**src/rtl/fp_normalize_iter_pkg.sv**
```systemverilog
// Shared definitions for the FP mantissa/exponent normaliser: FSM state
// encoding and default geometry.
package fp_normalize_iter_pkg;

  typedef enum logic [1:0] {
    ST_IDLE = 2'd0,
    ST_RUN  = 2'd1,
    ST_DONE = 2'd2
  } state_t;

  localparam int DEF_MANT_W     = 12;
  localparam int DEF_EXP_W      = 5;
  localparam int DEF_SHIFT_STEP = 4;

endpackage

```
**src/rtl/fp_normalize_iter_if.sv**
```systemverilog
// Valid/ready handshake bundle between the add/sub mantissa stage, the
// normaliser and the rounding stage.
interface fp_normalize_iter_if
  import fp_normalize_iter_pkg::*;
#(
  parameter int MANT_W = DEF_MANT_W,
  parameter int EXP_W  = DEF_EXP_W
);
  logic              in_valid;
  logic              in_ready;
  logic [MANT_W-1:0] in_mant;
  logic [EXP_W-1:0]  in_exp;
  logic              out_valid;
  logic              out_ready;
  logic [MANT_W-1:0] out_mant;
  logic [EXP_W-1:0]  out_exp;
  logic              out_zero;
  logic              out_ovf;
  logic              out_denorm;

  modport master (
    output in_valid, in_mant, in_exp, out_ready,
    input  in_ready, out_valid, out_mant, out_exp, out_zero, out_ovf, out_denorm
  );

  modport slave (
    input  in_valid, in_mant, in_exp, out_ready,
    output in_ready, out_valid, out_mant, out_exp, out_zero, out_ovf, out_denorm
  );
endinterface

```
**src/rtl/fp_normalize_iter_lzc.sv**
```systemverilog
// Combinational leading-zero counter; counts from the MSB of data_i and
// flags an all-zero word (count saturates at W).
module fp_normalize_iter_lzc
  import fp_normalize_iter_pkg::*;
#(
  parameter int W    = DEF_MANT_W - 1,
  parameter int CNT_W = $clog2(W + 1)
) (
  input  logic [W-1:0]     data_i,
  output logic [CNT_W-1:0] cnt_o,
  output logic             zero_o
);

  logic found;

  always_comb begin
    cnt_o  = CNT_W'(W);
    found  = 1'b0;
    for (int i = W - 1; i >= 0; i--) begin
      if (!found && data_i[i]) begin
        cnt_o = CNT_W'(W - 1 - i);
        found = 1'b1;
      end
    end
    zero_o = !found;
  end

endmodule

```
**src/rtl/fp_normalize_iter.sv**
```systemverilog
// Multi-cycle normaliser: one right shift on carry-out, otherwise bounded
// left shifts per cycle until the hidden bit is set or the exponent floors.
module fp_normalize_iter
  import fp_normalize_iter_pkg::*;
#(
  parameter int MANT_W     = DEF_MANT_W,
  parameter int EXP_W      = DEF_EXP_W,
  parameter int SHIFT_STEP = DEF_SHIFT_STEP
) (
  input  logic                clk,
  input  logic                rst_n,
  fp_normalize_iter_if.slave  bus,
  output logic                busy_o
);

  localparam int LZ_W = $clog2(MANT_W);
  localparam int CAR  = MANT_W - 1;
  localparam int HID  = MANT_W - 2;
  localparam logic [EXP_W-1:0] EXP_MAX = {EXP_W{1'b1}};
  localparam int unsigned STEP_U = SHIFT_STEP;

  state_t            state_q, state_d;
  logic [MANT_W-1:0] mant_q, mant_d;
  logic [EXP_W-1:0]  exp_q, exp_d;
  logic [MANT_W-1:0] omant_q;
  logic [EXP_W-1:0]  oexp_q;
  logic              ozero_q, oovf_q, oden_q;

  logic              accept, load_out;
  logic              zero_d, ovf_d, den_d;
  logic [LZ_W-1:0]   lz;
  logic              lz_zero;
  int unsigned       n_u;
  logic [MANT_W-1:0] mant_sh;
  logic [EXP_W-1:0]  exp_sh, exp_inc;

  // Leading zeros are counted below the carry bit, starting at the hidden bit.
  fp_normalize_iter_lzc #(
    .W     (MANT_W - 1),
    .CNT_W (LZ_W)
  ) u_lzc (
    .data_i (mant_q[HID:0]),
    .cnt_o  (lz),
    .zero_o (lz_zero)
  );

  always_comb begin
    n_u = 32'(lz);
    if (n_u > STEP_U) n_u = STEP_U;
    if (n_u > 32'(exp_q)) n_u = 32'(exp_q);
    mant_sh = mant_q << n_u;
    exp_sh  = exp_q - EXP_W'(n_u);
    exp_inc = exp_q + EXP_W'(1);
  end

  assign accept = (state_q == ST_IDLE) && bus.in_valid;

  always_comb begin
    state_d  = state_q;
    mant_d   = mant_q;
    exp_d    = exp_q;
    load_out = 1'b0;
    zero_d   = 1'b0;
    ovf_d    = 1'b0;
    den_d    = 1'b0;
    unique case (state_q)
      ST_IDLE: begin
        if (accept) begin
          mant_d  = bus.in_mant;
          exp_d   = bus.in_exp;
          state_d = ST_RUN;
        end
      end
      ST_RUN: begin
        if (!mant_q[CAR] && lz_zero) begin
          exp_d    = '0;
          zero_d   = 1'b1;
          load_out = 1'b1;
        end else if (mant_q[CAR] && exp_q == EXP_MAX) begin
          ovf_d    = 1'b1;
          load_out = 1'b1;
        end else if (mant_q[CAR]) begin
          // Jam the shifted-out bit into bit 0 so rounding still sees it.
          mant_d   = {1'b0, mant_q[CAR:2], mant_q[1] | mant_q[0]};
          exp_d    = exp_inc;
          ovf_d    = (exp_inc == EXP_MAX);
          load_out = 1'b1;
        end else if (mant_q[HID]) begin
          load_out = 1'b1;
        end else if (exp_q == '0) begin
          den_d    = 1'b1;
          load_out = 1'b1;
        end else begin
          mant_d = mant_sh;
          exp_d  = exp_sh;
          if (mant_sh[HID] || exp_sh == '0) begin
            den_d    = !mant_sh[HID];
            load_out = 1'b1;
          end
        end
        if (load_out) state_d = ST_DONE;
      end
      ST_DONE: begin
        if (bus.out_ready) state_d = ST_IDLE;
      end
      default: state_d = ST_IDLE;
    endcase
  end

  always_ff @(posedge clk or negedge rst_n) begin
    if (!rst_n) begin
      state_q <= ST_IDLE;
      mant_q  <= '0;
      exp_q   <= '0;
      omant_q <= '0;
      oexp_q  <= '0;
      ozero_q <= 1'b0;
      oovf_q  <= 1'b0;
      oden_q  <= 1'b0;
    end else begin
      state_q <= state_d;
      mant_q  <= mant_d;
      exp_q   <= exp_d;
      if (load_out) begin
        omant_q <= mant_d;
        oexp_q  <= exp_d;
        ozero_q <= zero_d;
        oovf_q  <= ovf_d;
        oden_q  <= den_d;
      end else if (accept) begin
        ozero_q <= 1'b0;
        oovf_q  <= 1'b0;
        oden_q  <= 1'b0;
      end
    end
  end

  assign bus.in_ready   = (state_q == ST_IDLE);
  assign bus.out_valid  = (state_q == ST_DONE);
  assign bus.out_mant   = omant_q;
  assign bus.out_exp    = oexp_q;
  assign bus.out_zero   = ozero_q;
  assign bus.out_ovf    = oovf_q;
  assign bus.out_denorm = oden_q;
  assign busy_o         = (state_q != ST_IDLE);

endmodule

```
**src/flat_wrapper.sv**
```systemverilog
// flat-port wrapper written by rule: the top's interface ports become plain ports
module fp_normalize_iter_flat import fp_normalize_iter_pkg::*;
#(
  parameter int MANT_W     = DEF_MANT_W,
  parameter int EXP_W      = DEF_EXP_W,
  parameter int SHIFT_STEP = DEF_SHIFT_STEP
)
  (clk, rst_n, busy_o, bus_in_valid, bus_in_mant, bus_in_exp, bus_out_ready, bus_in_ready, bus_out_valid, bus_out_mant, bus_out_exp, bus_out_zero, bus_out_ovf, bus_out_denorm);
  fp_normalize_iter_if #(.MANT_W(MANT_W), .EXP_W(EXP_W)) bus_i ();
  input  logic clk;
  input  logic rst_n;
  output logic busy_o;
  input wire logic [$bits(bus_i.in_valid)-1:0] bus_in_valid;
  input wire logic [$bits(bus_i.in_mant)-1:0] bus_in_mant;
  input wire logic [$bits(bus_i.in_exp)-1:0] bus_in_exp;
  input wire logic [$bits(bus_i.out_ready)-1:0] bus_out_ready;
  output wire logic [$bits(bus_i.in_ready)-1:0] bus_in_ready;
  output wire logic [$bits(bus_i.out_valid)-1:0] bus_out_valid;
  output wire logic [$bits(bus_i.out_mant)-1:0] bus_out_mant;
  output wire logic [$bits(bus_i.out_exp)-1:0] bus_out_exp;
  output wire logic [$bits(bus_i.out_zero)-1:0] bus_out_zero;
  output wire logic [$bits(bus_i.out_ovf)-1:0] bus_out_ovf;
  output wire logic [$bits(bus_i.out_denorm)-1:0] bus_out_denorm;
  assign bus_i.in_valid = bus_in_valid;
  assign bus_i.in_mant = bus_in_mant;
  assign bus_i.in_exp = bus_in_exp;
  assign bus_i.out_ready = bus_out_ready;
  assign bus_in_ready = bus_i.in_ready;
  assign bus_out_valid = bus_i.out_valid;
  assign bus_out_mant = bus_i.out_mant;
  assign bus_out_exp = bus_i.out_exp;
  assign bus_out_zero = bus_i.out_zero;
  assign bus_out_ovf = bus_i.out_ovf;
  assign bus_out_denorm = bus_i.out_denorm;
  fp_normalize_iter #(.MANT_W(MANT_W), .EXP_W(EXP_W), .SHIFT_STEP(SHIFT_STEP)) u_core (.clk(clk), .rst_n(rst_n), .bus(bus_i), .busy_o(busy_o));
endmodule
```
**config.mk**
```make
export PLATFORM = ihp-sg13g2
export DESIGN_NAME = fp_normalize_iter_flat
export DESIGN_NICKNAME = d
export VERILOG_FILES = /design/src/rtl/fp_normalize_iter_pkg.sv /design/src/rtl/fp_normalize_iter_if.sv /design/src/rtl/fp_normalize_iter_lzc.sv /design/src/rtl/fp_normalize_iter.sv /design/src/flat_wrapper.sv
export SDC_FILE = /design/constraint.sdc
export NUM_CORES = 1
export LEC_CHECK = 0
export BUFFER_PORTS_ARGS = -buffer_cell sg13g2_buf_2
export CAP_MARGIN = 20
export CORE_MARGIN = 25
export CORE_UTILIZATION = 25
export DETAILED_ROUTE_END_ITERATION = 10
export PLACE_DENSITY = 0.46
export SETUP_SLACK_MARGIN = 0.2
export SLEW_MARGIN = 20
export SYNTH_ARGS = -nofsm -noshare
export SYNTH_HDL_FRONTEND = slang
export SYNTH_HIERARCHICAL = 1
export SYNTH_SLANG_ARGS = --single-unit
```
**constraint.sdc**
```tcl
create_clock -name clk -period 3 [get_ports clk]
set_clock_uncertainty 0.15 [all_clocks]
set_input_delay 0.15 -clock clk [delete_from_list [all_inputs] [get_ports clk]]
set_output_delay 0.15 -clock clk [all_outputs]
set_load 0.01 [all_outputs]
```
# After elaboration in Yosys (flattened, before gate mapping)
# Index checks and enable logic that the tools add are counted.
[op_classes]
addsub = 2
magnitude_cmp = 2
eq_ne = 7
n_shift = 1
mux = 67
bitwise = 1
reduce_logical = 33
[op_table]
columns = ["cell", "n"]
rows = [
  ["12-bit 2-to-1 mux", 6],
  ["4-bit 2-to-1 mux", 12],
  ["1-bit 2-to-1 mux", 36],
  ["32-bit 2-to-1 mux", 1],
  ["12-bit by 32-bit left shift with 12-bit output", 1],
  ["5-bit 2-to-1 mux", 6],
  ["12-bit one-hot mux with 2 select lines", 1],
  ["1-bit logical AND", 13],
  ["1-bit logical NOT", 13],
  ["5-bit equality test, second input constant", 2],
  ["5-bit logical NOT", 2],
  ["5-bit one-hot mux with 2 select lines", 1],
  ["2-bit 2-to-1 mux", 3],
  ["2-bit one-hot mux with 3 select lines", 1],
  ["5-bit by 1-bit adder with 5-bit output, second input constant", 1],
  ["4-bit by 5-bit greater-than comparator with 1-bit output", 1],
  ["5-bit subtractor", 1],
  ["4-bit by 3-bit greater-than comparator with 1-bit output, second input constant", 1],
  ["2-bit by 1-bit != test with 1-bit output, second input constant", 2],
  ["2-bit nonzero test", 2],
  ["3-bit AND reduction", 1],
  ["2-bit by 1-bit equality test with 1-bit output, second input constant", 1],
  ["2-bit equality test, second input constant", 1],
  ["2-bit logical NOT", 1],
  ["3 further kinds", 3],
]
[word_totals]
register_bits = 39
out_inout_bits = 23
elab_cells = 121

# Longest topological paths before layout
# Gate-level depths: netlist (run 1).
[logic_depth]
ltp_word = 47
mapped_depth = 14
depth_no_buf = 11

# Hierarchy
# Netlist (run 1), hierarchy kept.
[modules_own_cells]
columns = ["mod", "n_inst", "cells_each", "area_each_um2"]
rows = [
  ["fp_normalize_iter", 1, 398, 5553.0],
  ["fp_normalize_iter_lzc", 1, 20, 210.5],
]

# Worst setup path before layout (run 1)
# No wires, ideal clock.
[synth_timing]
path_kind = "register to register"
start = "register u_core.mant_q[9]"
end = "register u_core.omant_q[11] (netlist: u_core/bus.out_mant[11])"
t_arrival_ns = 1.953
required_time_ns = 2.730
slack_ns = 0.777
path_stages_with_launch = 14
path_buffers = 3
synth_period_minus_slack_ns = 2.223
cell_sequence = "dfrbpq_1 > nor4_2 > nor2b_1 > or2_1 > buf_4 > mux2_1 > a221oi_1 > buf_4 > and4_1 > nand4_1 > nand3_1 > inv_4 > buf_16 > mux2_1"
[synth_between]
elab_chain_len = 44
elab_cells_between_ends = 63
[synth_lines]
columns = ["item", "line", "source"]
rows = [
  ["from (decl)", "fp_normalize_iter.sv:23", "logic [MANT_W-1:0] mant_q, mant_d;"],
  ["from (signal assigned)", "fp_normalize_iter.sv:122", "mant_q <= mant_d;"],
  ["1-bit logical AND (*)", "fp_normalize_iter_lzc.sv:20", "if (!found && data_i[i]) begin"],
  ["1-bit 2-to-1 mux", "fp_normalize_iter_lzc.sv:20", ""],
  ["1-bit logical NOT", "fp_normalize_iter_lzc.sv:20", ""],
  ["1-bit logical AND", "fp_normalize_iter_lzc.sv:20", ""],
  ["1-bit 2-to-1 mux", "fp_normalize_iter_lzc.sv:20", ""],
  ["1-bit logical NOT", "fp_normalize_iter_lzc.sv:20", ""],
  ["1-bit logical AND", "fp_normalize_iter_lzc.sv:20", ""],
  ["1-bit 2-to-1 mux", "fp_normalize_iter_lzc.sv:20", ""],
  ["[21 not listed]", "--", ""],
  ["named net u_core.lz[2]", "fp_normalize_iter.sv:31", "logic [LZ_W-1:0] lz;"],
  ["[6 not listed]", "--", ""],
  ["1-bit logical OR", "fp_normalize_iter.sv:96", "if (mant_sh[HID] || exp_sh == '0) begin"],
  ["1-bit 2-to-1 mux", "fp_normalize_iter.sv:96", ""],
  ["1-bit 2-to-1 mux", "fp_normalize_iter.sv:90", "end else if (exp_q == '0) begin"],
  ["1-bit 2-to-1 mux", "fp_normalize_iter.sv:88", "end else if (mant_q[HID]) begin"],
  ["1-bit 2-to-1 mux", "fp_normalize_iter.sv:82", "end else if (mant_q[CAR]) begin"],
  ["1-bit 2-to-1 mux", "fp_normalize_iter.sv:79", "end else if (mant_q[CAR] && exp_q == EXP_MAX) begin"],
  ["1-bit 2-to-1 mux", "fp_normalize_iter.sv:75", "if (!mant_q[CAR] && lz_zero) begin"],
  ["1-bit 2-to-1 mux (2 in a row)", "fp_normalize_iter.sv:66", "unique case (state_q)"],
  ["to (signal assigned)", "fp_normalize_iter.sv:125", "omant_q <= mant_d;"],
  ["to (decl)", "fp_normalize_iter.sv:25", "logic [MANT_W-1:0] omant_q;"],
]
# The timed path passes the listed nets; every way through them passes the cells marked *. The select of a mux whose other input is x is not followed.
# A chain may end at the register's enable or synchronous reset.

# Worst setup path in the final report (run 1)
[layout_timing]
start = "register u_core.mant_q[6]"
end = "register u_core.mant_q[5]"
[layout_between]
elab_chain_len = 31
elab_cells_between_ends = 40
[layout_lines]
columns = ["item", "line", "source"]
rows = [
  ["1-bit logical AND (*)", "fp_normalize_iter_lzc.sv:20", ""],
  ["1-bit 2-to-1 mux", "fp_normalize_iter_lzc.sv:20", ""],
  ["1-bit logical NOT", "fp_normalize_iter_lzc.sv:20", ""],
  ["1-bit logical AND", "fp_normalize_iter_lzc.sv:20", ""],
  ["1-bit 2-to-1 mux", "fp_normalize_iter_lzc.sv:20", ""],
  ["1-bit logical NOT", "fp_normalize_iter_lzc.sv:20", ""],
  ["1-bit logical AND", "fp_normalize_iter_lzc.sv:20", ""],
  ["1-bit 2-to-1 mux", "fp_normalize_iter_lzc.sv:20", ""],
  ["[12 not listed]", "--", ""],
  ["named net u_core.lz[3]", "fp_normalize_iter.sv:31", ""],
  ["[4 not listed]", "--", ""],
  ["12-bit by 32-bit left shift with 12-bit output (*)", "fp_normalize_iter.sv:51", "mant_sh = mant_q << n_u;"],
  ["12-bit 2-to-1 mux (*)", "fp_normalize_iter.sv:90", ""],
  ["12-bit 2-to-1 mux (*)", "fp_normalize_iter.sv:88", ""],
  ["12-bit 2-to-1 mux (*)", "fp_normalize_iter.sv:82", ""],
  ["12-bit 2-to-1 mux (*)", "fp_normalize_iter.sv:79", ""],
  ["12-bit 2-to-1 mux (*)", "fp_normalize_iter.sv:75", ""],
  ["12-bit one-hot mux with 2 select lines (*)", "fp_normalize_iter.sv:66", ""],
  ["named net u_core.mant_d[5]", "fp_normalize_iter.sv:23", ""],
]
# The timed path passes the listed nets; every way through them passes the cells marked *.

==> results of run 1 <==
[final cells by class]
type	count	area, µm²
Clock inverter	1	5.44
Timing Repair Buffer	94	775
Clock buffer	9	212
Fill cell	1555	15900
Sequential cell	39	1910
Inverter	27	152
Multi-Input combinational cell	313	3290
[registers in the layout, indices dropped and copies added, names as in the netlist]
signal                 cells
u_core/bus.out_denorm      1
u_core/bus.out_exp         5
u_core/bus.out_mant       12
u_core/bus.out_ovf         1
u_core/bus.out_zero        1
u_core/exp_q               5
u_core/mant_q             12
u_core/state_q             2
[layer usage]
layer,routed length [µm],share of wire,vias to the layer above
Metal4,714,0.046,0
Metal5,0,0,-
Metal2,8140,0.52,1633
Metal3,6710,0.43,116
Metal1,-,-,1656
[Yosys cell counts, types with 12 or more instances]
library cell   n
buf_1         27
a221oi_1      17
mux2_1        25
inv_1         26
a22oi_1       23
o21ai_1       42
nand4_1       12
a21oi_1       18
a21o_1        13
nor2_1        40
nand3_1       19
dfrbpq_1      39
nand2_1       31
[report_power, final]
group | switching (µW) | total, µW | internal, µW
clock network | 143 | 365 | 221
registers | 152 | 1190 | 1040
logic | 1260 | 2110 | 851
total | 1550 | 3670 | 2110
[kinds of logic (layout without fill, tap and decap cells)]
kind of cell / Yosys count / after routing / share of synthesized area
DFF: 39 / 39 / 0.331
AOI/OAI and AO/OA: 114 / 114 / 0.212
xor gates and xnor gates: 2 / 2 / 0.00504
muxes: 26 / 26 / 0.0853
buffers and inverters: 66 / 131 / 0.0982
and+or+nand+nor: 171 / 171 / 0.268
[worst max path at each step]
stage                                          to  slack, ns  depth (start not counted)
final                            u_core/mant_q[5]       0.38                         13
after global routing             u_core/mant_q[7]       0.21                         12
after CTS                  u_core/bus.out_mant[5]       0.25                         12
after detailed placement         u_core/mant_q[5]       0.26                         12
after global placement           u_core/mant_q[5]       0.27                         12
after floorplan           u_core/bus.out_mant[11]       0.78                         13
[what timing repair did]
item	CTS	global route
setup buffers	0	6
hold buffers	0	1
resized for setup	0	2
hold endpoints to repair	0	1
endpoints found under the setup margin	0	21
[metrics by stage]
step	total power, µW	hold WS, ns	cell area, µm²
global route	3940	0.00852	6350
floorplan	2720	0.0970	5760
CTS	3630	0.00606	6280
global placement	3290	0.135	6060
detailed placement	3250	0.130	6060
finish	3670	0.0235	6350
[worst reg2reg max path: cells and delay by family (launching register included)]
kind	cells	stage delay, ns
AND/OR/NAND/NOR	3	0.58
buffers and inverters	2	0.34
AO/OA/AOI/OAI	6	0.91
flip-flops	1	0.26
multiplexers	2	0.27
[layout by cell type (no fill, tap or decap), types with 2 or more instances in the layout]
master / n
buf_1: 47
inv_1: 27
dfrbpq_1: 39
and4_1: 3
a22oi_1: 23
buf_8: 9
nand2b_1: 10
o21ai_1: 42
or3_1: 3
a21o_1: 13
and3_1: 3
xnor2_1: 2
nor4_2: 2
mux2_1: 25
nand3_1: 19
nor3_1: 8
nor2b_1: 11
nor2_1: 40
a21oi_1: 17
nor4_1: 7
a21oi_2: 2
nand2_1: 31
and2_1: 7
a221oi_1: 17
or2_1: 7
nand4_1: 12
buf_2: 46
nand3b_1: 3
==> run metrics, run 1 <==
status=completed; Die Wd=202 µm; # IOs=44; Cell Chain, Critical Path=nor4_2 -> and2_2 -> a221oi_1 -> nor2b_1 -> a21oi_1 -> a221oi_1 -> buf_1 -> buf_2 -> mux2_1 -> mux2_1 -> o21ai_1 -> a221oi_1 -> a21o_1; maxcap violations=0; crit path from=u_core/mant_q[6]; TNS Setup=0 ns; WP buf/inv=2; Cell Area, Synth=5760 µm²; htree depth=3; Worst EP required=2.91 ns; Leak=just over 1 µW; number of global-route vias before repair=roughly 3,400; global route hottest layer=Metal2; synthesized flop and latch total=39; Post-DP HPWL=12,500 µm; Final Hold Vio Count=0; WHS Path Cells=3; capturing point of the worst reg2reg path=u_core/mant_q[5]; drt pass-1 iters=5; Yosys cell types=37; CORE AREA=22,300 µm²; CTS tree=done; total track usage=0.0509; Hold Path Origin=bus_in_exp[3]; largest net degree at the start of global routing=9; Post-Synthesis Cells=418; pins over their fanout limit=0; Worst-Margin Slew=0.353 ns; final setup vio count=0; Slowest Stage Delay on Critical Path=0.26 ns; initial antenna violation count=0; routing usage on Metal4=0.000318; Reg2Reg Depth=13; first-pass GRT wire length=23,900 µm; Setup WS post-layout=~0.38 ns; Tmin final=2.62 ns; Die Footprint=around 41,000 µm²; Clk Latency, worst-skew pair=around 0.18 ns; Die H=202 µm; grt total ovfl=0; dpl ws=0.258 ns; Metal2 Use GR=0.134; Hold Path Class=in -> reg; Pins Over Slew Limit=0; PD cells=between 500 and 600 nW/µm²; CTS Sinks=39; Peak VDD IR=approximately 4.5 mV; antenna viol nets, final=0; post-placement cell count=466; GPL Wtd Cong=roughly 0.48; tap cell count=0; IO Port Bufs=43; worst r2r src=u_core/mant_q[6]; DR vias=3,405; post-synth top area cell=dfrbpq_1; Slowest-stage cell, CP=dfrbpq_1; top-area cell type share of the netlist area=0.331; drc violations=0; Synth Area per Inst=13.8 µm²; Warnings, synthesis=5; Antenna diodes=0; global routing usage on Metal3=0.0758; drt wl/cell=32.2 µm; crit end category=register; fin crit share=0.875; CTS clk-pin slew, worst paths=0.03 ns; drt via density=a little over 7; top cells by area, synth=dfrbpq_1 (33%), mux2_1 (7.9%), o21ai_1 (6.6%); RSZ-0062 raised after global routing=no; Area Overhead vs Synth=10.1%; fmax=roughly 380 MHz; Site Rows=39; Final Non-Filler Cells=around 480; crit start category=register; Starting Density=0.259; DRT iter0 DRCs=180; CTS Buffer Depth=2; Final Util=0.285; top_reg_cell synth=dfrbpq_1; reg2reg setup slack=between 0.3 and 0.4 ns; cts bufs inserted=9; Hold Crit Endpoint=u_core/exp_q[3]; crit path kind=reg -> reg; Synthesized Nets=439; arrival time at the worst endpoint=2.54 ns; Top Family by Delay on Critical Path=compound AO/OA/AOI/OAI gates; total detailed-routing wirelength=around 16,000 µm; crit-path most repeated cell=a221oi_1; worst relative slew slack=0.859; worst-path maximum fanout=8; share of layout cells above drive strength 1=0.135; register area share after synthesis=0.331; Layout Nets=about 510; Root Driver=buf_8
(Power assumes the default switching activity.)
==> inputs of run 2 (changes only) <==
Clock period 3 ns to 3.2 ns, I/O delays scaled along.
==> run 2 against run 1 <==
Global-route usage is 0.091 points higher. Total power down 6.8%. Sequential power shrank 6%. Hold slack improved by 0.0027 ns. Clock-buffer cell count did not move. Sequential share of layout area grew 0.37 points. Final cell count fell by 1.9%. Routed wire length increased by 1.3%. Clock power shrank 6.6%. Cell area down 1.2%. First-iteration DRC count grew 25%. Die area unchanged. Critical endpoint unchanged. Largest power group unchanged.
==> run metrics, run 2 (synthesis results as in run 1) <==
status=completed; switching power=1460 µW (-6.2%); Area Overhead vs Synth=8.78%; Clk Latency, worst-skew pair=0.18 ns (about the same); maxcap violations=0 (unchanged); Die Wd=202 µm (unchanged); crit start category=register; Antenna diodes=0 (unchanged); crit end category=register; tap cell count=0 (unchanged); Fillers=1,548 (-0.45%); Hold Path Class=in -> reg; Die Footprint=40,700 µm² (unchanged); Site Rows=39 (unchanged); TNS Setup=0 ns (unchanged); cts-stage hold buffer count=0 (unchanged); DRT iter0 DRCs=225 (+25%); Tmin final=2.83 ns (+0.208 ns); Root Driver=buf_8; Comb pwr share=0.571 (-0.004); CTS tree=done; PostCTS Resize Cnt=0 (unchanged); drt pass-1 iters=5 (unchanged); pins over their fanout limit=0 (unchanged); WP buf/inv=2 (unchanged); commonest cells after routing, fill and taps aside=buf_2 (44), o21ai_1 (42), buf_1 (41), nor2_1 (40), dfrbpq_1 (39); crit-path most repeated cell=mux2_1; antenna viol nets, final=0 (unchanged); Pins Over Slew Limit=0 (unchanged); Pint=1960 µW (-7.3%); # IOs=44 (unchanged); share of layout cells above drive strength 1=0.133 (-0.00166); Sw Share=0.426 (+0.00296); grt total ovfl=0 (unchanged); number of global-route vias before repair=3,428 (+2.3%); Die H=202 µm (unchanged); final setup vio count=0 (unchanged); RSZ-0062 raised after global routing=no; Slowest-stage cell, CP=nor2b_1; Final Hold Vio Count=0 (unchanged); Final Cell Area=6270 µm² (-1.2%); CORE AREA=22,300 µm² (unchanged); Slowest Stage Delay on Critical Path=0.25 ns (about the same); arrival time at the worst endpoint=2.74 ns (+0.20 ns); DR vias=3,421 (+0.47%); drt wl/cell=33.3 µm (+3.2%); sequential share of power=0.329 (+0.003); Starting Density=0.259 (unchanged); drc violations=0 (unchanged); CTS Sinks=39 (unchanged); Worst-Margin Slew=0.369 ns (+0.0162 ns); GPL Wtd Cong=0.506 (+6.4%); fin crit share=0.885 (+0.0105); Layout Nets=496 (-1.8%); most common cell after layout, fill and taps aside=buf_2; fmax=353 MHz (-7.4%); largest net degree at the start of global routing=9 (unchanged); Worst EP required=3.10 ns (+0.19 ns); Cell Chain, Critical Path=nor4_2 -> nor2b_1 -> or2_1 -> mux2_1 -> a221oi_1 -> buf_1 -> buf_1 -> mux2_1 -> mux2_1 -> o21ai_1 -> a221oi_1 -> a21o_1; IO Port Bufs=43 (unchanged); Post-DP HPWL=12,500 µm (+0.28%); Peak VDD IR=3.27 mV (-28%); drt via density=7.22 (+2.4%); PD cells=545 nW/µm² (-5.6%); DP Area=6050 µm² (-0.24%); Post CTS Setup Buffer Count=0 (unchanged); clock network power share=0.100 (about the same); Leak=1.02 µW (+0.63%); worst relative slew slack=0.853 (-0.00648); initial antenna violation count=0 (unchanged); Top Family by Delay on Critical Path=simple AND/OR/NAND/NOR gates; first-pass GRT wire length=24,500 µm (+2.6%); CTS Buffer Depth=2 (unchanged); crit path kind=reg -> reg; total detailed-routing wirelength=15,800 µm (+1.3%); worst-path maximum fanout=8 (unchanged); htree depth=3 (unchanged); total track usage=0.0518 (+0.000911); CTS clk-pin slew, worst paths=0.03 ns (about the same); cts bufs inserted=9 (unchanged)
run 2: cell type report:
class	count	area, µm²	area share
clock buffer	9	212	0.0339
clock inverter	1	5.44	0.000868
inverter	27	152	0.0243
multi-input combinational	313	3290	0.525
sequential	39	1910	0.305
timing repair buffer	85	697	0.111
run 2: tightest hold or removal path, stage by stage:
cell	delay (ns)
buf_2	0.06
inv_1	0.03
a22oi_1	0.06
run 2: routing by layer:
metal / routed length, µm / up-vias / GRT usage
Metal1: - / 1639 / -
Metal2: 7910 / 1643 / 0.130
Metal3: 7020 / 139 / 0.0811
Metal4: 835 / 0 / 0.00191
Metal5: 0 / - / 0
run 2: final timing paths:
check / from / to / slack, ns / depth (start not counted)
worst max register to register: u_core/mant_q[10] / u_core/mant_q[5] / 0.37 / 12
worst min-delay path: bus_in_mant[8] / u_core/mant_q[8] / 0.03 / 3
min in group asynchronous: rst_n / u_core/bus.out_ovf / 0.07 / 1
worst max-delay path: u_core/mant_q[10] / u_core/mant_q[5] / 0.37 / 12
worst min register to register: u_core/bus.out_mant[7] / u_core/bus.out_mant[7] / 0.14 / 2
max in group asynchronous: rst_n / u_core/bus.out_mant[4] / 2.08 / 4
run 2: metrics by stage:
| stage | hold slack [ns] | cells | power, µW | util | setup WS (ns) |
|---|---|---|---|---|---|
| final | 0.0263 | 474 | 3420 | 0.281 | 0.367 |
| after detailed placement | 0.134 | 464 | 3050 | 0.271 | 0.446 |
| after global placement | 0.134 | 464 | 3070 | 0.271 | 0.396 |
| after CTS | 0.00698 | 474 | 3410 | 0.281 | 0.428 |
| after floorplan | 0.107 | 418 | 2550 | - | 0.977 |
| after global routing | 0.00537 | 474 | 3670 | 0.281 | 0.226 |
run 2: power groups by stage:
stage / clock [µW] / combinational, µW / sequential [µW]
after floorplan: 0 / 1470 / 1080
after global placement: 0 / 1940 / 1130
after detailed placement: 0 / 1920 / 1130
after CTS: 349 / 1930 / 1130
after global routing: 369 / 2150 / 1150
final: 341 / 1950 / 1120
==> inputs of run 3 (changes only) <==
Settings changed: CELL_PAD_IN_SITES_DETAIL_PLACEMENT set to 1, CELL_PAD_IN_SITES_GLOBAL_PLACEMENT set to 2, PLACE_DENSITY 0.46 to 0.64.
==> run 3 against run 2 <==
Sequential share of layout area shrank 0.25 points. Non-clock buffer count grew 7. First-iteration DRC count shrank 15%. Utilization grew 0.24 points. Combinational power grew 4%. Via count shrank 1.5%. Sequential power is essentially flat. Die area is the same. Global-route usage grew 0.35 points. Largest cell class unchanged.
==> run metrics, run 3 (synthesis results as in run 1) <==
Peak VDD IR=5.01 mV (+53%); fmax=358 MHz (+1.4%); share of layout cells above drive strength 1=0.135 (+0.00222); reg2reg setup slack=0.41 ns (+0.04 ns); Pins Over Slew Limit=0 (unchanged); arrival time at the worst endpoint=2.70 ns (-0.04 ns); Post-DP HPWL=13,600 µm (+8.7%); Cell Chain, Critical Path=or2_1 -> o21ai_1 -> a21oi_1 -> inv_1 -> o21ai_1 -> nand3_1 -> and4_1 -> nand4_1 -> nand3_1 -> inv_4 -> buf_2 -> mux2_1; drc violations=0 (unchanged); Final Cell Area=6320 µm² (+0.84%); Final Hold Vio Count=0 (unchanged); Final Util=0.284 (+0.00236); Antenna diodes=0 (unchanged); IO Port Bufs=43 (unchanged); Die Footprint=40,700 µm² (unchanged); Worst EP required=3.10 ns (about the same); Hold Path Origin=bus_in_exp[3]; tap cell count=0 (unchanged); capturing point of the worst reg2reg path=u_core/bus.out_exp[4]; Tmin final=2.79 ns (-0.0383 ns); Die H=202 µm (unchanged); drt pass-1 iters=4 (-1); drt wl/cell=35.6 µm (+7.0%); grt total ovfl=0 (unchanged); worst relative slew slack=0.687 (-0.166); drt via density=7.01 (-2.9%); DR vias=3,370 (-1.5%); RSZ-0062 raised after global routing=yes; worst r2r src=u_core/mant_q[3]; Hold Path Class=in -> reg; CTS clk-pin slew, worst paths=0.03 ns (about the same); first-pass GRT wire length=26,000 µm (+6.3%); initial antenna violation count=0 (unchanged); maxcap violations=0 (unchanged); # IOs=44 (unchanged); DP Area=6040 µm² (-0.12%); CORE AREA=22,300 µm² (unchanged); GPL Wtd Cong=0.472 (-6.6%); Slowest-stage cell, CP=a21oi_1; Worst-Margin Slew=0.786 ns (+0.416 ns); Root Driver=buf_8; total detailed-routing wirelength=17,100 µm (+8.6%); Starting Density=0.259 (unchanged); Reg2Reg Depth=12 (unchanged); Layout Nets=503 (+1.4%); crit end category=register; commonest cells after routing, fill and taps aside=buf_2 (46), buf_1 (46), o21ai_1 (42), nor2_1 (39), dfrbpq_1 (39); CTS tree=done; pins over their fanout limit=0 (unchanged); CTS Sinks=39 (unchanged); htree depth=3 (unchanged); crit start category=register; Pwr Total=3480 µW (+1.8%); Clk Latency, worst-skew pair=0.17 ns (about the same); TNS Setup=0 ns (unchanged); Area Overhead vs Synth=9.69%; status=completed; WHS Path Cells=3 (unchanged); CTS Buffer Depth=2 (unchanged); total track usage=0.0553 (+0.00348); Hold Crit Endpoint=u_core/exp_q[3]; Slowest Stage Delay on Critical Path=0.33 ns (+0.08 ns); final setup vio count=0 (unchanged); worst-path maximum fanout=8 (unchanged); DRT iter0 DRCs=191 (-15%); Die Wd=202 µm (unchanged); fin crit share=0.873 (-0.0120); Site Rows=39 (unchanged); number of global-route vias before repair=3,564 (+4.0%); cts bufs inserted=9 (unchanged); largest net degree at the start of global routing=9 (unchanged); PD cells=551 nW/µm² (+0.98%); antenna viol nets, final=0 (unchanged); crit path kind=reg -> reg; Leak=0.970 µW (-5.2%)
==> run 3: per-stage QoR <==
stage,worst slack [ns],hold WS [ns],std cells
finish,0.406,0.0346,481
CTS,0.383,0.0243,473
floorplan,0.977,0.107,418
global route,0.185,0.0301,481
detailed placement,0.397,0.136,463
global placement,0.430,0.128,463
==> run 3: layout make-up <==
class / count / area (µm²)
Clock inverter: 1 / 5.44
Clock buffer: 9 / 212
Timing Repair Buffer: 92 / 751
Inverter: 27 / 152
Multi-Input combinational cell: 313 / 3290
Sequential cell: 39 / 1910
Fill cell: 1711 / 16000
==> run 3: layer usage <==
| layer | vias to the layer above | GRT usage | routed length (µm) | share of wire |
|---|---|---|---|---|
| Metal1 | 1656 | - | - | - |
| Metal2 | 1654 | 0.136 | 8930 | 0.52 |
| Metal3 | 60 | 0.0890 | 7800 | 0.46 |
| Metal4 | 0 | 0.00106 | 398 | 0.023 |
| Metal5 | - | 0 | 0 | 0 |
==> run 3: worst max-delay path by stage <==
stage                                start                      end  slack [ns]  depth (start not counted)
after floorplan           u_core/mant_q[9]  u_core/bus.out_mant[11]        0.98                         13
after global placement    u_core/mant_q[3]         u_core/mant_q[8]        0.43                         11
after detailed placement  u_core/mant_q[3]         u_core/mant_q[7]        0.40                         11
after CTS                 u_core/mant_q[3]         u_core/mant_q[7]        0.38                         11
after global routing      u_core/mant_q[3]    u_core/bus.out_exp[4]        0.19                         12
final                     u_core/mant_q[3]    u_core/bus.out_exp[4]        0.41                         12
==> run 3: power breakdown <==
group	switching, µW	internal, µW	total (µW)
sequential	146	977	1120
clock	133	207	341
combinational	1220	799	2020
total	1500	1980	3480
==> run 3: what timing repair did <==
action	4_1_cts	5_1_grt
hold buffers	0	0
endpoints found under the hold margin	0	0
setup endpoints to repair	0	12
resized for setup	0	1
setup buffers	0	8
==> run 3: worst max-delay path: cells and delay by family (launching register included) <==
| family | cells | cell delay, ns |
|---|---|---|
| flip-flops | 1 | 0.30 |
| AO/OA/AOI/OAI | 3 | 0.70 |
| AND/OR/NAND/NOR | 5 | 0.88 |
| buffers and inverters | 3 | 0.44 |
| multiplexers | 1 | 0.19 |
